### src/rtl/disp_axi_pkg.sv
// Shared types and fixed AXI read attributes for the display read path.
package disp_axi_pkg;

    typedef enum logic [1:0] {
        ST_IDLE = 2'd0,
        ST_ADDR = 2'd1,
        ST_DATA = 2'd2
    } state_e;

    // Fixed burst attributes driven on the M_AXI_AR* side by the top level.
    localparam logic [2:0] AXI_ARSIZE  = 3'b011;   // 8-byte beats
    localparam logic [1:0] AXI_ARBURST = 2'b01;    // INCR
    localparam logic [3:0] AXI_ARCACHE = 4'b0011;

endpackage

### src/rtl/disp_rr_pick.sv
// Two-way request picker: strict port-0 priority, or alternate on contention.
module disp_rr_pick #(
    parameter int C_PRIO0 = 1
) (
    input  logic [1:0] req_i,
    input  logic       last_i,   // 1: port 1 owned the previous burst
    output logic [1:0] win_o
);

    always_comb begin
        win_o = req_i;
        if (&req_i) win_o = ((C_PRIO0 != 0) || last_i) ? 2'b01 : 2'b10;
    end

endmodule

### src/rtl/disp_axi_rdarb.sv
// Two-requester arbiter for the display AXI read channel: one burst in flight,
// R beats routed to the owner only, sticky flag on RLAST/length disagreement.
module disp_axi_rdarb
    import disp_axi_pkg::*;
#(
    parameter int C_ADDR_WIDTH = 32,
    parameter int C_DATA_WIDTH = 64,
    parameter int C_PRIO0      = 1
) (
    input  logic                    ACLK,
    input  logic                    ARST,
    input  logic [C_ADDR_WIDTH-1:0] S0_ARADDR,
    input  logic [7:0]              S0_ARLEN,
    input  logic                    S0_ARVALID,
    output logic                    S0_ARREADY,
    output logic                    S0_RVALID,
    output logic                    S0_RLAST,
    input  logic                    S0_RREADY,
    input  logic [C_ADDR_WIDTH-1:0] S1_ARADDR,
    input  logic [7:0]              S1_ARLEN,
    input  logic                    S1_ARVALID,
    output logic                    S1_ARREADY,
    output logic                    S1_RVALID,
    output logic                    S1_RLAST,
    input  logic                    S1_RREADY,
    output logic [C_DATA_WIDTH-1:0] S_RDATA,
    output logic [C_ADDR_WIDTH-1:0] M_ARADDR,
    output logic [7:0]              M_ARLEN,
    output logic                    M_ARVALID,
    input  logic                    M_ARREADY,
    input  logic [C_DATA_WIDTH-1:0] M_RDATA,
    input  logic                    M_RLAST,
    input  logic                    M_RVALID,
    output logic                    M_RREADY,
    output logic [1:0]              GRANT,
    output logic                    LEN_ERR,
    input  logic                    LEN_ERR_CLR
);

    state_e                  state_q, state_d;
    logic [1:0]              grant_q, grant_d;
    logic [C_ADDR_WIDTH-1:0] addr_q, addr_d;
    logic [7:0]              len_q, len_d;
    logic                    arvalid_q, arvalid_d;
    logic                    last_q, last_d;
    logic [8:0]              cnt_q, cnt_d;
    logic                    err_q, err_d;
    logic [1:0]              win;
    logic                    in_addr, in_data, sel_rready, beat, err_set;

    disp_rr_pick #(.C_PRIO0(C_PRIO0)) u_pick (
        .req_i  ({S1_ARVALID, S0_ARVALID}),
        .last_i (last_q),
        .win_o  (win)
    );

    assign in_addr    = (state_q == ST_ADDR);
    assign in_data    = (state_q == ST_DATA);
    assign sel_rready = (grant_q[0] & S0_RREADY) | (grant_q[1] & S1_RREADY);
    assign beat       = in_data & M_RVALID & sel_rready;

    assign S0_ARREADY = in_addr & grant_q[0] & arvalid_q & M_ARREADY;
    assign S1_ARREADY = in_addr & grant_q[1] & arvalid_q & M_ARREADY;
    assign S0_RVALID  = in_data & grant_q[0] & M_RVALID;
    assign S1_RVALID  = in_data & grant_q[1] & M_RVALID;
    assign S0_RLAST   = in_data & grant_q[0] & M_RLAST;
    assign S1_RLAST   = in_data & grant_q[1] & M_RLAST;
    assign S_RDATA    = M_RDATA;
    assign M_RREADY   = in_data & sel_rready;
    assign M_ARADDR   = addr_q;
    assign M_ARLEN    = len_q;
    assign M_ARVALID  = arvalid_q;
    assign GRANT      = grant_q;
    assign LEN_ERR    = err_q;

    always_comb begin
        state_d   = state_q;
        grant_d   = grant_q;
        addr_d    = addr_q;
        len_d     = len_q;
        arvalid_d = arvalid_q;
        last_d    = last_q;
        cnt_d     = cnt_q;
        err_set   = 1'b0;
        case (state_q)
            ST_IDLE: if (|win) begin
                grant_d   = win;
                addr_d    = win[0] ? S0_ARADDR : S1_ARADDR;
                len_d     = win[0] ? S0_ARLEN : S1_ARLEN;
                arvalid_d = 1'b1;
                cnt_d     = '0;
                state_d   = ST_ADDR;
            end
            ST_ADDR: if (M_ARREADY) begin
                arvalid_d = 1'b0;
                state_d   = ST_DATA;
            end
            ST_DATA: if (beat) begin
                cnt_d = cnt_q + 9'd1;
                if (M_RLAST) begin
                    err_set = (cnt_q != {1'b0, len_q});
                    last_d  = grant_q[1];
                    grant_d = 2'b00;
                    state_d = ST_IDLE;
                end else if (cnt_q >= {1'b0, len_q}) begin
                    // Overrun: keep routing until the slave ends the burst.
                    err_set = 1'b1;
                end
            end
            default: state_d = ST_IDLE;
        endcase
        err_d = err_set | (err_q & ~LEN_ERR_CLR);
    end

    always_ff @(posedge ACLK) begin
        if (ARST) begin
            state_q   <= ST_IDLE;
            grant_q   <= 2'b00;
            addr_q    <= '0;
            len_q     <= '0;
            arvalid_q <= 1'b0;
            last_q    <= 1'b1;
            cnt_q     <= '0;
            err_q     <= 1'b0;
        end else begin
            state_q   <= state_d;
            grant_q   <= grant_d;
            addr_q    <= addr_d;
            len_q     <= len_d;
            arvalid_q <= arvalid_d;
            last_q    <= last_d;
            cnt_q     <= cnt_d;
            err_q     <= err_d;
        end
    end

endmodule

### config.mk
export PLATFORM = asap7
export DESIGN_NAME = disp_axi_rdarb
export DESIGN_NICKNAME = d
export VERILOG_FILES = /design/src/rtl/disp_axi_pkg.sv /design/src/rtl/disp_rr_pick.sv /design/src/rtl/disp_axi_rdarb.sv
export SDC_FILE = /design/constraint.sdc
export NUM_CORES = 1
export LEC_CHECK = 0
export BUFFER_PORTS_ARGS = -buffer_cell BUFx2_ASAP7_75t_R
export CAP_MARGIN = 20
export CORE_ASPECT_RATIO = 1.75
export CORE_MARGIN = 1.5
export CORE_UTILIZATION = 44
export CORNER = TC
export CTS_CLUSTER_SIZE = 24
export DETAILED_ROUTE_END_ITERATION = 16
export PLACE_DENSITY = 0.83
export SYNTH_ARGS = -nofsm -noshare
export SYNTH_HDL_FRONTEND = slang
export SYNTH_SLANG_ARGS = --single-unit
### constraint.sdc
# times in ps, capacitances in fF
create_clock -name ACLK -period 340 [get_ports ACLK]
set_input_delay 51 -clock ACLK [delete_from_list [all_inputs] [get_ports ACLK]]
set_output_delay 51 -clock ACLK [all_outputs]
set_load 3 [all_outputs]
# Word-level counts from Yosys, hierarchy flattened
# Cells that the tools add are included.
[totals]
output_inout_bits = 115
inputBits = 154
register_bits = 55
elab_cells = 67
[classes]
n_reduce_logical = 10
n_addsub = 1
n_mux = 20
n_eq_ne = 7
n_bitwise = 21
magnitude_cmp = 1
[ops]
columns = ["operator", "n"]
rows = [
  ["$mux 32", 1],
  ["$and 1x1->1", 18],
  ["$mux 9", 2],
  ["$pmux 9 s2", 1],
  ["$mux 2", 6],
  ["$add 9x1->9 const B", 1],
  ["$ge 9x8->1", 1],
  ["$ne 9x8->1", 1],
  ["$mux 8", 1],
  ["$reduce_and 4->1", 2],
  ["$mux 1", 6],
  ["$ne 2x2->1 const B", 3],
  ["$pmux 2 s3", 1],
  ["$reduce_and 3->1", 2],
  ["$pmux 2 s2", 1],
  ["$reduce_and 2->1", 2],
  ["$reduce_bool 2->1", 2],
  ["$eq 2x1->1 const B", 1],
  ["$eq 2x2->1 const B", 1],
  ["$logic_not 2->1", 1],
  ["$ne 2x1->1 const B", 1],
  ["$or 1x1->1", 2],
  ["$pmux 1 s2", 1],
  ["$reduce_or 2->1", 1],
  ["$not 1->1", 1],
]

# Logic depth before layout (Yosys ltp)
# Gate-level depths: netlist (run 1).
[depth]
word_depth = 6
mapped_depth = 7
mapped_depth_nobuf = 6

# Modules after synthesis
# Synthesis (run 1) repeated with hierarchy kept, for this count alone.
[hier_totals]
cells_unflattened = 466
hier_area_um2 = 53.450
[modules_own_cells]
columns = ["mod", "seq_area_each_um2", "cells_per_inst", "area_per_inst_um2", "n_inst"]
rows = [
  ["disp_axi_rdarb", 16.330, 463, 53.173, 1],
  ["disp_rr_pick", 0.000, 3, 0.277, 1],
]

# Worst setup path before layout (run 1)
# OpenSTA, ideal clock, no wires.
[synth_path]
path_type = "reg2reg"
startpoint = "reg cnt_q[1]"
endpoint = "reg cnt_q[8]"
required_ps = 325.6
stages_incl_launch_ff = 7
arrival_time_ps = 253.2
synth_period_minus_slack_ps = 267.6
setup_time_ps = 14.4
path_buffers = 0
setup_slack_ps = 72.4
cell_sequence = "DFFHQNx1 OR3x1 OR2x2 OR3x1 OR4x1 XNOR2x1 AND2x4"
[synth_via]
elab_chain_len = 3
[synth_lines]
columns = ["element", "line_no", "source"]
rows = [
  ["from (decl)", "disp_axi_rdarb.sv:46", "logic [8:0] cnt_q, cnt_d;"],
  ["from (signal assigned)", "disp_axi_rdarb.sv:132", "cnt_q <= cnt_d;"],
  ["$add 9x1->9", "disp_axi_rdarb.sv:99", "cnt_d = cnt_q + 9'd1;"],
  ["$mux 9", "disp_axi_rdarb.sv:98", "ST_DATA: if (beat) begin"],
  ["$pmux 9 s2", "disp_axi_rdarb.sv:85", "case (state_q)"],
]
# Every way passes these cells. The select of a mux whose other input is x is not followed.
# A chain may end at the register's enable or synchronous reset.

# Final worst setup path (run 1)
[layout_path]
startpoint = "reg state_q[0]"
endpoint = "reg cnt_q[2]"
[layout_via]
elab_chain_len = 5
elab_cells_between_ends = 9
classes_between = "eq/ne: 3; mux: 1; bitwise: 2; reduce/logical: 3"
[layout_lines]
columns = ["element", "line_no", "source"]
rows = [
  ["from (decl)", "disp_axi_rdarb.sv:40", "state_e state_q, state_d;"],
  ["from (signal assigned)", "disp_axi_rdarb.sv:126", "state_q <= state_d;"],
  ["$eq 2x2->1", "disp_axi_rdarb.sv:58, disp_axi_rdarb.sv:85", ""],
  ["$and 1x1->1 (2 in series)", "disp_axi_rdarb.sv:60", "assign beat = in_data & M_RVALID & sel_rready;"],
  ["$ne 2x1->1 (no line)", "-", ""],
  ["$reduce_and 3->1 (no line)", "-", ""],
]
# Parallel ways exist; a longest one is shown, timed or not.

==> results of run 1 <==
-- worst register-to-register path, stage delays in order (launching register included) --
cell and delay [ps]:
DFFHQNx1 70, AND2x2 32, OAI21x1 15, BUFx6f 36, AND2x2 105, OA211x2 39
-- registers in the layout, indices dropped and copies added (netlist names) --
register	flops
M_ARADDR	32
M_ARVALID	1
LEN_ERR	1
M_ARLEN	8
GRANT	2
state_q	2
cnt_q	9
-- report_power, final --
| part | switching (mW) | internal, mW | total [mW] |
|---|---|---|---|
| Clock | 0.0569 | 0.0404 | 0.0973 |
| Combinational | 0.0808 | 0.0834 | 0.164 |
| Sequential | 0.0163 | 0.218 | 0.235 |
-- cell type report --
| type | instances | area (um^2) |
|---|---|---|
| clock buffers | 8 | 0.816 |
| multi-input cells | 245 | 24.3 |
| inverters | 59 | 2.60 |
| well taps | 102 | 2.97 |
| fillers | 598 | 51.9 |
| repair buffers | 144 | 10.7 |
| flip-flops and latches | 55 | 16.0 |
-- kinds of logic after synthesis --
family / after synthesis / share of synthesized area [%]
adder cells (fa/ha/maj): 3 / 0.799
AND/OR/NAND/NOR: 126 / 22.7
AO/OA/AOI/OAI: 108 / 23.1
XOR/XNOR: 8 / 2.63
buffers and inverters: 146 / 18.2
flip-flops: 55 / 32.6
-- synth_stat cells --
master	count	share of area [%]
AOI21x1	1	0.24
AND2x2	51	9.1
BUFx2	86	13
MAJx2	3	0.80
AND5x1	1	0.24
NOR2x1	4	0.71
AO22x1	2	0.53
OAI21x1	6	1.4
AOI22x1	1	0.30
OR2x2	3	0.53
AND3x1	9	1.6
OR4x1	3	0.62
XNOR2x1	1	0.36
XNOR2x2	3	0.98
AND4x1	1	0.21
OA33x2	1	0.30
NAND2x1	45	8.0
AO21x1	45	8.0
DFFHQNx1	55	33
AND2x4	1	0.30
OA211x2	43	10
INVx1	58	5.2
OA21x2	7	1.5
OA31x2	1	0.44
INVx2	1	0.12
OR3x1	8	1.4
XOR2x2	4	1.3
OAI22x1	1	0.30
BUFx3	1	0.18
-- metrics by stage --
stage	hold WS, ps	cell area, um^2	cells	power, mW
after floorplan	45.7	49.3	446	0.383
after global placement	64.3	56.5	605	0.405
after detailed placement	65.8	56.5	605	0.407
after CTS	9.43	57.4	613	0.498
after global routing	7.80	57.4	613	0.512
final	9.86	57.4	613	0.496
-- routing by layer --
layer  GRT usage (%)  vias to the layer above
M1                 -                     1507
M2              11.8                     1789
M3              15.1                      236
M4              2.64                      192
M5              4.66                       12
M6             0.167                        0
M7                 0                        -
-- layout by cell type (no fill, tap or decap), types with 7 or more instances in the layout --
cell / instances
BUFx2: 141
INVx1: 58
DFFHQNx1: 55
AND2x2: 51
AO21x1: 45
NAND2x1: 45
OA211x2: 43
AND3x1: 9
OR3x1: 8
OA21x2: 7
-- final timing paths --
check	end	start	slack, ps
min	GRANT[1]$_SDFFE_PP0P_	ARST	10
min reg2reg	LEN_ERR$_SDFF_PP0_	LEN_ERR$_SDFF_PP0_	65
max reg2reg	cnt_q[2]$_SDFFE_PP0P_	state_q[0]$_SDFFE_PP0P_	40
max	cnt_q[2]$_SDFFE_PP0P_	state_q[0]$_SDFFE_PP0P_	40
==> metrics.txt, run 1 <==
# TYPE chip_impl_metric gauge
chip_impl_metric{name="clk_path_buf_depth",unit=""} 2
chip_impl_metric{name="fp.dieArea",unit="um^2"} 187
chip_impl_metric{name="synth_nets",unit=""} 600
chip_impl_metric{name="ir_drop",unit="mV"} 2.91
chip_impl_info{name="critPathKind",value="flop to flop"} 1
chip_impl_info{name="clockRootBuffer",value="BUFx4"} 1
chip_impl_metric{name="first_global_vias",unit=""} 3824
chip_impl_metric{name="layout_setup_ws",unit="ps"} 39.6
chip_impl_metric{name="cts.htree.levels",unit=""} 2
chip_impl_metric{name="drt-m2-wl",unit="um"} 351
chip_impl_metric{name="diodes",unit=""} 0
chip_impl_metric{name="final_period_minus_worst_setup_slack",unit="ps"} 300
chip_impl_metric{name="syn_to_final_growth",unit="%"} 16.5
chip_impl_metric{name="chipHeight",unit="um"} 17.0
chip_impl_metric{name="detailedPlacementHpwl",unit="um"} 927
chip_impl_metric{name="crit_path_required_time",unit="ps"} 395
chip_impl_metric{name="m4_length",unit="um"} 96
chip_impl_metric{name="number_of_synthesized_register_bits",unit=""} 55
chip_impl_metric{name="clock.fmax",unit="GHz"} 3.33
chip_impl_metric{name="report.final.hold_viol_count",unit=""} 0
chip_impl_info{name="status",value="completed"} 1
chip_impl_metric{name="fin_setup_tns",unit="ps"} 0
chip_impl_metric{name="postRouteWirelength",unit="mm"} 1.11
chip_impl_metric{name="max_slew_violation_count",unit=""} 0
chip_impl_metric{name="placement_rows",unit=""} 51
chip_impl_info{name="crit_top_cell",value="AND2x2"} 1
chip_impl_info{name="hp-class",value="input pin to flop"} 1
chip_impl_metric{name="top_level_ports",unit=""} 269
chip_impl_metric{name="cp.buffers_inverters",unit=""} 1
chip_impl_metric{name="tritoncts.num_buffers",unit=""} 5
chip_impl_metric{name="maxcap_violations",unit=""} 0
chip_impl_metric{name="clock_skew",unit="ps"} 3.44
chip_impl_metric{name="viasPerCell",unit=""} 6.09
chip_impl_metric{name="hold_fix_buffers_cts",unit=""} 0
chip_impl_metric{name="worst_stage_delay_on_the_critical_path",unit="ps"} 70
chip_impl_metric{name="initial_core_util",unit="%"} 45.1
chip_impl_metric{name="final_min_period_over_clock_period",unit="%"} 88.3
chip_impl_metric{name="cts_num_sinks",unit=""} 55
chip_impl_info{name="grt_setup_unrepaired",value="no"} 1
chip_impl_metric{name="place_worst_setup_slack",unit="ps"} 59.3
chip_impl_metric{name="yosysWarnings",unit=""} 1
chip_impl_info{name="slowest_stage",value="DFFHQNx1"} 1
chip_impl_metric{name="grt_max_degree",unit=""} 83
chip_impl_metric{name="max_slew.worst_pin.slew",unit="ps"} 200
chip_impl_metric{name="avgRoutedWirePerCell",unit="um"} 1.81
chip_impl_metric{name="routed-wl-m3",unit="um"} 532
chip_impl_metric{name="yosysUniqueCellTypes",unit=""} 29
chip_impl_metric{name="max_slew_margin",unit="%"} 37.4
chip_impl_metric{name="postSynthCellCount",unit=""} 446
chip_impl_metric{name="timing.critical_path.arrival",unit="ps"} 355
chip_impl_metric{name="io_buffers",unit=""} 140
chip_impl_metric{name="groute.usage.overall",unit="%"} 7.02
chip_impl_metric{name="cts_setup_buffers",unit=""} 0
chip_impl_info{name="ordered_list_of_cells_on_the_worst_path",value="AND2x2 > OAI21x1 > BUFx6f > AND2x2 > OA211x2"} 1
chip_impl_metric{name="final_layout_size_suffix_gt1_share",unit="%"} 52.8
chip_impl_metric{name="clk_transition_reported_paths",unit="ps"} 28
chip_impl_metric{name="hold_path_depth",unit=""} 2
chip_impl_metric{name="design.core.area",unit="um^2"} 109
chip_impl_metric{name="worstRegToRegCells",unit=""} 5
chip_impl_metric{name="synth_area_per_cell",unit="um^2"} 0.110
chip_impl_metric{name="gr_ovfl_total",unit=""} 0
chip_impl_info{name="worst_setup_path_end_kind",value="flop"} 1
chip_impl_metric{name="antenna_left",unit=""} 0
chip_impl_metric{name="syn-cell-area",unit="um^2"} 49.3
chip_impl_info{name="cts_tree",value="done"} 1
chip_impl_metric{name="die_width",unit="um"} 11.0
chip_impl_metric{name="register_area_share_after_synthesis",unit="%"} 32.6
chip_impl_metric{name="report.final.setup_viol",unit=""} 0
chip_impl_metric{name="firstDrtPassIters",unit=""} 4
chip_impl_metric{name="gpl.final_weighted_congestion",unit=""} 0.560
chip_impl_metric{name="path_max_fanout",unit=""} 82
chip_impl_metric{name="routed-via-count",unit=""} 3736
chip_impl_metric{name="timing.critical_path.depth",unit=""} 5
chip_impl_metric{name="cts_resized",unit=""} 0
chip_impl_metric{name="fin_nets",unit=""} 664
chip_impl_metric{name="wire_length_of_the_first_global_routing_pass",unit="mm"} 1.74
chip_impl_metric{name="remaining_drc_errors",unit=""} 0
chip_impl_info{name="routed.top_layer",value="M6"} 1
chip_impl_metric{name="clkLatencyLatePin",unit="ps"} 58
chip_impl_metric{name="p_leak",unit="nW"} 49.2
chip_impl_metric{name="power_per_cell_area",unit="nW/um^2"} 8650
chip_impl_info{name="worst_path_dominant_cell_family",value="simple AND/OR/NAND/NOR gates"} 1
chip_impl_info{name="worstSetupStartpointType",value="flop"} 1
chip_impl_metric{name="fin_util",unit="%"} 52.5
chip_impl_metric{name="dr.first_iter.drc_count",unit=""} 68
(Power assumes the default switching activity.)
==> run 2: changes to the inputs <==
- ABC_AREA: not set -> 1
- CORE_UTILIZATION: 44 -> 45
==> run 2 against run 1 <==
Against the previous run:
- first-iteration DRC count unchanged
- global-route usage increased by 0.73 points
- total power increased by 2.8%
- count of clock-buffer cells in the layout down 2
- synthesized area up 7.1%
- flip-flop and latch count unchanged
- sequential share of layout area down 1.6 points
- final cell count increased by 7.0%
- core utilization is 0.76 points higher
- via count rose by 9.2%
- non-clock buffer count increased by 2
- largest cell class unchanged
==> metrics.txt, run 2 <==
# TYPE chip_impl_metric gauge
chip_impl_metric{name="clock_skew",unit="ps"} 4.31
chip_impl_metric{name="routed-via-count",unit=""} 4081
chip_impl_metric{name="synth.top_cell.area_share",unit="%"} 30.4
chip_impl_info{name="ys_top_cells_by_count",value="BUFx2, OA21x2, INVx1, DFFHQNx1, AND2x2"} 1
chip_impl_metric{name="ir_drop",unit="mV"} 2.42
chip_impl_info{name="synthTopCellsByArea",value="DFFHQNx1, OA21x2, BUFx2"} 1
chip_impl_metric{name="finish.cell_count_without_fillers",unit=""} 656
chip_impl_metric{name="dr.first_iter.drc_count",unit=""} 68
chip_impl_metric{name="postRouteWirelength",unit="mm"} 1.25
chip_impl_info{name="leading_cell_types_in_the_layout_fill_and_taps_excluded",value="BUFx2, OA21x2, INVx1, DFFHQNx1, AND2x2"} 1
chip_impl_info{name="regToRegEndpoint",value="cnt_q[0]$_SDFFE_PP0P_"} 1
chip_impl_metric{name="register_area_share_after_synthesis",unit="%"} 30.4
chip_impl_metric{name="final_period_minus_worst_setup_slack",unit="ps"} 303
chip_impl_info{name="critPathKind",value="flop to output port"} 1
chip_impl_metric{name="yosysWarnings",unit=""} 1
chip_impl_metric{name="cp.buffers_inverters",unit=""} 2
chip_impl_metric{name="timing.critical_path.depth",unit=""} 4
chip_impl_metric{name="fp.dieArea",unit="um^2"} 194
chip_impl_metric{name="placement_rows",unit=""} 52
chip_impl_metric{name="max_slew.worst_pin.slew",unit="ps"} 112
chip_impl_metric{name="first_global_vias",unit=""} 4106
chip_impl_metric{name="place_worst_setup_slack",unit="ps"} 62.8
chip_impl_metric{name="number_of_synthesized_register_bits",unit=""} 55
chip_impl_info{name="hold_path_startpoint",value="ARST"} 1
chip_impl_metric{name="maxcap_violations",unit=""} 0
chip_impl_metric{name="wire_length_of_the_first_global_routing_pass",unit="mm"} 1.93
chip_impl_metric{name="die_width",unit="um"} 11.2
chip_impl_metric{name="clkLatencyLatePin",unit="ps"} 60
chip_impl_metric{name="async_flop_share",unit="%"} 0
chip_impl_metric{name="report.final.hold_viol_count",unit=""} 0
chip_impl_info{name="hp-class",value="input pin to flop"} 1
chip_impl_metric{name="design.core.area",unit="um^2"} 114
chip_impl_metric{name="avgRoutedWirePerCell",unit="um"} 1.91
chip_impl_metric{name="diodes",unit=""} 0
chip_impl_metric{name="report.final.setup_viol",unit=""} 0
chip_impl_metric{name="antenna_left",unit=""} 0
chip_impl_metric{name="viasPerCell",unit=""} 6.22
chip_impl_metric{name="clk_path_buf_depth",unit=""} 2
chip_impl_metric{name="cts.htree.levels",unit=""} 2
chip_impl_metric{name="detailedPlacementHpwl",unit="mm"} 1.04
chip_impl_metric{name="clock.fmax",unit="GHz"} 3.30
chip_impl_metric{name="chipHeight",unit="um"} 17.3
chip_impl_metric{name="synth_area_per_cell",unit="um^2"} 0.109
chip_impl_metric{name="top_level_ports",unit=""} 269
chip_impl_metric{name="final_layout_size_suffix_gt1_share",unit="%"} 55.4
chip_impl_info{name="yosysMostFrequentCell",value="BUFx2"} 1
chip_impl_info{name="synth.largest_area_cell",value="DFFHQNx1"} 1
chip_impl_metric{name="cts_setup_buffers",unit=""} 0
chip_impl_info{name="clockRootBuffer",value="BUFx4"} 1
chip_impl_info{name="ordered_list_of_cells_on_the_worst_path",value="INVx1 > AND3x1 > AND3x1 > BUFx2"} 1
chip_impl_metric{name="fin_setup_tns",unit="ps"} 0
chip_impl_metric{name="gr_ovfl_total",unit=""} 0
chip_impl_metric{name="fin_util",unit="%"} 53.2
chip_impl_metric{name="max_slew_violation_count",unit=""} 0
chip_impl_metric{name="synth_nets",unit=""} 639
chip_impl_info{name="worst_setup_path_end_kind",value="output port"} 1
chip_impl_metric{name="firstDrtPassIters",unit=""} 4
chip_impl_metric{name="layout_setup_ws",unit="ps"} 36.6
chip_impl_info{name="synth-main-ff-cell",value="DFFHQNx1"} 1
chip_impl_info{name="crit_start",value="state_q[0]$_SDFFE_PP0P_"} 1
chip_impl_metric{name="postSynthCellCount",unit=""} 485
chip_impl_info{name="crit_top_cell",value="AND3x1"} 1
chip_impl_metric{name="worst_stage_delay_on_the_critical_path",unit="ps"} 71
chip_impl_metric{name="grt_max_degree",unit=""} 44
chip_impl_metric{name="p_leak",unit="nW"} 52.9
chip_impl_metric{name="groute.usage.overall",unit="%"} 7.75
chip_impl_info{name="grt_setup_unrepaired",value="no"} 1
chip_impl_metric{name="fin_nets",unit=""} 705
chip_impl_info{name="layout.cells.most_common",value="BUFx2"} 1
chip_impl_metric{name="cts_num_sinks",unit=""} 55
chip_impl_metric{name="syn_to_final_growth",unit="%"} 15.6
chip_impl_info{name="worstSetupStartpointType",value="flop"} 1
chip_impl_metric{name="path_max_fanout",unit=""} 4
chip_impl_metric{name="power_per_cell_area",unit="nW/um^2"} 8370
chip_impl_metric{name="final_min_period_over_clock_period",unit="%"} 89.2
chip_impl_metric{name="tritoncts.num_buffers",unit=""} 5
chip_impl_metric{name="cts_resized",unit=""} 0
chip_impl_metric{name="remaining_drc_errors",unit=""} 0
chip_impl_info{name="worst_path_dominant_cell_family",value="simple AND/OR/NAND/NOR gates"} 1
chip_impl_metric{name="hold_fix_buffers_cts",unit=""} 0
chip_impl_metric{name="initial_core_util",unit="%"} 46.1
chip_impl_metric{name="worstRegToRegCells",unit=""} 5
chip_impl_info{name="crit_path_end",value="S1_ARREADY"} 1
chip_impl_metric{name="largest_register_ff_count",unit=""} 32
chip_impl_metric{name="io_buffers",unit=""} 140
chip_impl_metric{name="reg2reg_slack",unit="ps"} 61
chip_impl_metric{name="post-layout-total-power",unit="uW"} 510
chip_impl_metric{name="max_slew_margin",unit="%"} 65.0
chip_impl_info{name="cts_tree",value="done"} 1
chip_impl_metric{name="timing.critical_path.arrival",unit="ps"} 252
chip_impl_metric{name="clk_transition_reported_paths",unit="ps"} 31
chip_impl_info{name="slowest_stage",value="DFFHQNx1"} 1
chip_impl_metric{name="post-place-cells",unit=""} 648
chip_impl_metric{name="syn-cell-area",unit="um^2"} 52.7
chip_impl_metric{name="gpl.final_weighted_congestion",unit=""} 0.592
chip_impl_info{name="worst_r2r_startpoint",value="state_q[0]$_SDFFE_PP0P_"} 1
chip_impl_info{name="status",value="completed"} 1
chip_impl_metric{name="yosysUniqueCellTypes",unit=""} 21
chip_impl_metric{name="crit_path_required_time",unit="ps"} 289
-- run 2: changes by cell type in the layout (fill, tap and decap cells not counted), sizes merged, moves of 5 or more --
| cell | before | now |
|---|---|---|
| OA211 | 43 | 1 |
| NOR3 | 0 | 6 |
| NOR2 | 4 | 23 |
| AOI21 | 1 | 15 |
| OAI21 | 6 | 11 |
| OR3 | 8 | 2 |
| INV | 59 | 71 |
| NAND2 | 45 | 22 |
| OA21 | 7 | 86 |
-- run 2: power by group --
| group | leakage, nW | internal (mW) | switching, mW | total, mW |
|---|---|---|---|---|
| sequential | 12.4 | 0.218 | 0.0108 | 0.229 |
| combinational | 39.6 | 0.0925 | 0.0945 | 0.187 |
| clock | 0.819 | 0.0323 | 0.0614 | 0.0936 |
-- run 2: cell type report --
type                            count  area (um^2)
Clock buffer                        6        0.583
Multi-Input combinational cell    274         27.3
Clock inverter                      2        0.146
Timing Repair Buffer              146         10.8
Sequential cell                    55         16.0
Fill cell                         659         53.5
Tap cell                          104         3.03
Inverter                           69         3.08
-- run 2: kinds of logic (layout without fill, tap and decap cells) --
kind of cell              after synthesis  in the layout  synth area share (%)
xor gates and xnor gates                8              8                  2.43
buffers and inverters                 156            223                  17.9
DFF                                    55             55                  30.4
AOI/OAI and AO/OA                     155            155                  29.6
and+or+nand+nor                       111            111                  19.7
-- run 2: worst min-delay path by stage --
stage | depth (start not counted) | slack, ps | end
after CTS | 2 | 9 | state_q[0]$_SDFFE_PP0P_
after floorplan | 1 | 60 | cnt_q[3]$_SDFFE_PP0P_
final | 2 | 10 | state_q[0]$_SDFFE_PP0P_
after detailed placement | 1 | 66 | cnt_q[3]$_SDFFE_PP0P_
after global routing | 2 | 9 | state_q[0]$_SDFFE_PP0P_
after global placement | 1 | 64 | cnt_q[3]$_SDFFE_PP0P_
-- run 2: routing by layer --
layer | routed length, um | part of all wire [%] | vias up | track usage (%)
M7 | 0 | 0 | - | 0
M2 | 347 | 28 | 2013 | 12.3
M1 | - | - | 1602 | -
M5 | 126 | 10 | 10 | 4.67
M4 | 127 | 10 | 171 | 2.86
M6 | 0 | 0 | 0 | 0.0657
M3 | 649 | 52 | 285 | 17.6
-- run 2: through the flow --
stage	hold WS (ps)	area (um^2)
3_5_place_dp	66.0	60.2
5_1_grt	8.79	60.9
2_1_floorplan	60.5	52.7
4_1_cts	9.42	60.9
3_3_place_gp	63.9	60.2
6_report	10.2	60.9
-- run 2: worst register-to-register path, delay by kind of cell (launching register included) --
kind / cells / stage delay (ps)
compound gates: 1 / 55
buf+inv: 1 / 52
flops: 1 / 71
simple gates: 3 / 89
==> run 3: changes to the inputs <==
- GPL_TIMING_DRIVEN: not set -> 0
==> run 3 against run 2 <==
Against the previous run:
- sequential power about the same
- global-route usage up 1.9 points
- sequential share of layout area shrank 3.9 points
- count of clock-buffer cells in the layout grew 1
- register-to-register slack worse by 8 ps
- die area stayed put
- first-iteration DRC count down 13%
- via count is 14% higher
- core utilization increased by 9.1 points
- clock skew is 1.1 ps higher
- clock power increased by 12%
- maximum frequency rose by 2.1%
- critical endpoint unchanged
==> metrics.txt, run 3 (same netlist as run 2, synthesis figures left out) <==
# TYPE chip_impl_metric gauge
chip_impl_metric{name="report.final.hold_viol_count",unit=""} 0
chip_impl_metric{name="routed-via-count",unit=""} 4666
chip_impl_info{name="worst_setup_path_end_kind",value="output port"} 1
chip_impl_metric{name="design.core.area",unit="um^2"} 114
chip_impl_metric{name="reg2reg_slack",unit="ps"} 54
chip_impl_metric{name="worst_stage_delay_on_the_critical_path",unit="ps"} 71
chip_impl_metric{name="final_layout_size_suffix_gt1_share",unit="%"} 64.6
chip_impl_metric{name="regArea",unit="um^2"} 16.0
chip_impl_metric{name="postRouteWirelength",unit="mm"} 1.57
chip_impl_metric{name="grt_max_degree",unit=""} 16
chip_impl_info{name="hp-class",value="input pin to flop"} 1
chip_impl_metric{name="worstRegToRegCells",unit=""} 7
chip_impl_metric{name="fin_nets",unit=""} 849
chip_impl_metric{name="top_level_ports",unit=""} 269
chip_impl_metric{name="first_global_vias",unit=""} 4879
chip_impl_metric{name="remaining_drc_errors",unit=""} 0
chip_impl_metric{name="final_period_minus_worst_setup_slack",unit="ps"} 297
chip_impl_metric{name="path_max_fanout",unit=""} 4
chip_impl_metric{name="max_slew_violation_count",unit=""} 0
chip_impl_metric{name="viasPerCell",unit=""} 5.84
chip_impl_metric{name="report.final.setup_viol",unit=""} 0
chip_impl_metric{name="gpl.final_weighted_congestion",unit=""} 0.580
chip_impl_metric{name="crit_path_required_time",unit="ps"} 289
chip_impl_metric{name="clk_transition_reported_paths",unit="ps"} 31
chip_impl_metric{name="maxcap_violations",unit=""} 0
chip_impl_metric{name="clk_path_buf_depth",unit=""} 2
chip_impl_metric{name="placedInstanceArea",unit="um^2"} 70.6
chip_impl_info{name="worst_r2r_startpoint",value="state_q[1]$_SDFFE_PP0P_"} 1
chip_impl_info{name="clockRootBuffer",value="BUFx4"} 1
chip_impl_info{name="status",value="completed"} 1
chip_impl_info{name="hold_path_startpoint",value="ARST"} 1
chip_impl_info{name="hold-path-endpoint",value="LEN_ERR$_SDFF_PP0_"} 1
chip_impl_metric{name="gr_ovfl_total",unit=""} 0
chip_impl_info{name="critPathKind",value="flop to output port"} 1
chip_impl_metric{name="cts.htree.levels",unit=""} 2
chip_impl_metric{name="io_buffers",unit=""} 203
chip_impl_metric{name="fp.dieArea",unit="um^2"} 194
chip_impl_metric{name="tritoncts.num_buffers",unit=""} 5
chip_impl_metric{name="clkLatencyLatePin",unit="ps"} 61
chip_impl_metric{name="cts_setup_buffers",unit=""} 0
chip_impl_metric{name="max_slew.worst_pin.slew",unit="ps"} 84.5
chip_impl_metric{name="avgRoutedWirePerCell",unit="um"} 1.96
chip_impl_info{name="worstSetupStartpointType",value="flop"} 1
chip_impl_info{name="layout.cells.most_common",value="BUFx2"} 1
chip_impl_info{name="grt_setup_unrepaired",value="no"} 1
chip_impl_info{name="worst_path_dominant_cell_family",value="flip-flops"} 1
chip_impl_metric{name="detailedPlacementHpwl",unit="mm"} 1.39
chip_impl_metric{name="p_leak",unit="nW"} 62.7
chip_impl_metric{name="cp.buffers_inverters",unit=""} 2
chip_impl_info{name="crit_top_cell",value="AND3x1"} 1
chip_impl_metric{name="num-fill-cells",unit=""} 671
chip_impl_metric{name="groute.usage.overall",unit="%"} 9.60
chip_impl_info{name="ordered_list_of_cells_on_the_worst_path",value="INVx1 > AND3x1 > AND3x1 > BUFx2"} 1
chip_impl_metric{name="antenna_left",unit=""} 0
chip_impl_metric{name="diodes",unit=""} 0
chip_impl_metric{name="clock.fmax",unit="GHz"} 3.37
chip_impl_metric{name="die_width",unit="um"} 11.2
chip_impl_info{name="cts_tree",value="done"} 1
chip_impl_metric{name="wire_length_of_the_first_global_routing_pass",unit="mm"} 2.39
chip_impl_metric{name="cts_resized",unit=""} 0
chip_impl_metric{name="hold_path_depth",unit=""} 2
chip_impl_metric{name="placement_rows",unit=""} 52
chip_impl_metric{name="fin_setup_tns",unit="ps"} 0
chip_impl_metric{name="timing.critical_path.arrival",unit="ps"} 246
chip_impl_metric{name="largest_register_ff_count",unit=""} 32
chip_impl_metric{name="cts_num_sinks",unit=""} 55
chip_impl_metric{name="hold_fix_buffers_cts",unit=""} 0
chip_impl_metric{name="syn_to_final_growth",unit="%"} 35.4
chip_impl_metric{name="final_min_period_over_clock_period",unit="%"} 87.4
chip_impl_metric{name="firstDrtPassIters",unit=""} 4
chip_impl_metric{name="initial_core_util",unit="%"} 46.1
chip_impl_metric{name="dr.first_iter.drc_count",unit=""} 59
chip_impl_metric{name="chipHeight",unit="um"} 17.3
chip_impl_metric{name="ir_drop",unit="mV"} 2.93
chip_impl_info{name="leading_cell_types_in_the_layout_fill_and_taps_excluded",value="BUFx2, OA21x2, INVx1, DFFHQNx1, AND2x2"} 1
chip_impl_metric{name="power_per_cell_area",unit="nW/um^2"} 7880
chip_impl_metric{name="multiInputGateArea",unit="um^2"} 27.3
chip_impl_info{name="slowest_stage",value="DFFHQNx1"} 1
chip_impl_metric{name="max_slew_margin",unit="%"} 73.6
chip_impl_metric{name="clock_skew",unit="ps"} 5.43
chip_impl_metric{name="final_cell_area",unit="um^2"} 71.4
chip_impl_info{name="regToRegEndpoint",value="cnt_q[0]$_SDFFE_PP0P_"} 1
==> run 3: changes by cell type in the layout (fill, tap and decap cells not counted), sizes merged <==
cell	delta
INV	-2
BUF	+145
==> run 3: report_power, final <==
part,switching [mW],internal [mW],total (mW)
clock,0.0607,0.0446,0.105
combinational,0.114,0.115,0.228
sequential,0.0106,0.218,0.229
total,0.185,0.378,0.563
==> run 3: metrics by stage <==
step / hold slack [ps] / util (%) / power [mW] / setup WS (ps) / std cells
floorplan: 60.5 / - / 0.399 / 85.9 / 485
global placement: 64.6 / 61.6 / 0.464 / 59.4 / 792
detailed placement: 64.9 / 61.6 / 0.467 / 59.2 / 792
CTS: 12.0 / 62.4 / 0.565 / 40.8 / 799
global route: 11.5 / 62.4 / 0.580 / 32.5 / 799
finish: 12.0 / 62.4 / 0.563 / 42.9 / 799
==> run 3: worst reg2reg max path: stages (launching register included) <==
cell and delay (ps):
DFFHQNx1 68, INVx2 18, NAND2x2 23, NOR3x1 25, OAI21x1 49, NAND2x2 39, NAND2x1 26, AND3x1 28
==> run 3: worst max path at each step <==
stage,startpoint,to,slack (ps),cells after the start
final,state_q[0]$_SDFFE_PP0P_,S1_ARREADY,43,4
after global routing,state_q[0]$_SDFFE_PP0P_,S1_ARREADY,33,4
after CTS,state_q[0]$_SDFFE_PP0P_,S1_ARREADY,41,4
after detailed placement,S0_ARVALID,cnt_q[1]$_SDFFE_PP0P_,59,8
after global placement,S0_ARVALID,cnt_q[1]$_SDFFE_PP0P_,59,8
after floorplan,state_q[1]$_SDFFE_PP0P_,cnt_q[0]$_SDFFE_PP0P_,86,7
==> run 3: cell type report <==
cell class / count / share of cell area [%]
buffer: 87 / 8.88
clock buffer: 7 / 1.16
inverter: 69 / 4.31
multi-input combinational: 274 / 38.2
sequential: 55 / 22.5
tap: 104 / 4.25
timing repair buffer: 203 / 20.7
==> run 3: metal layers <==
| metal | wire length [um] | vias up | track usage (%) |
|---|---|---|---|
| M7 | 0 | - | 0 |
| M3 | 734 | 344 | 20.1 |
| M5 | 135 | 0 | 4.96 |
| M6 | 0 | 0 | 0 |
| M1 | - | 1889 | - |
| M4 | 216 | 126 | 6.04 |
| M2 | 483 | 2307 | 15.8 |
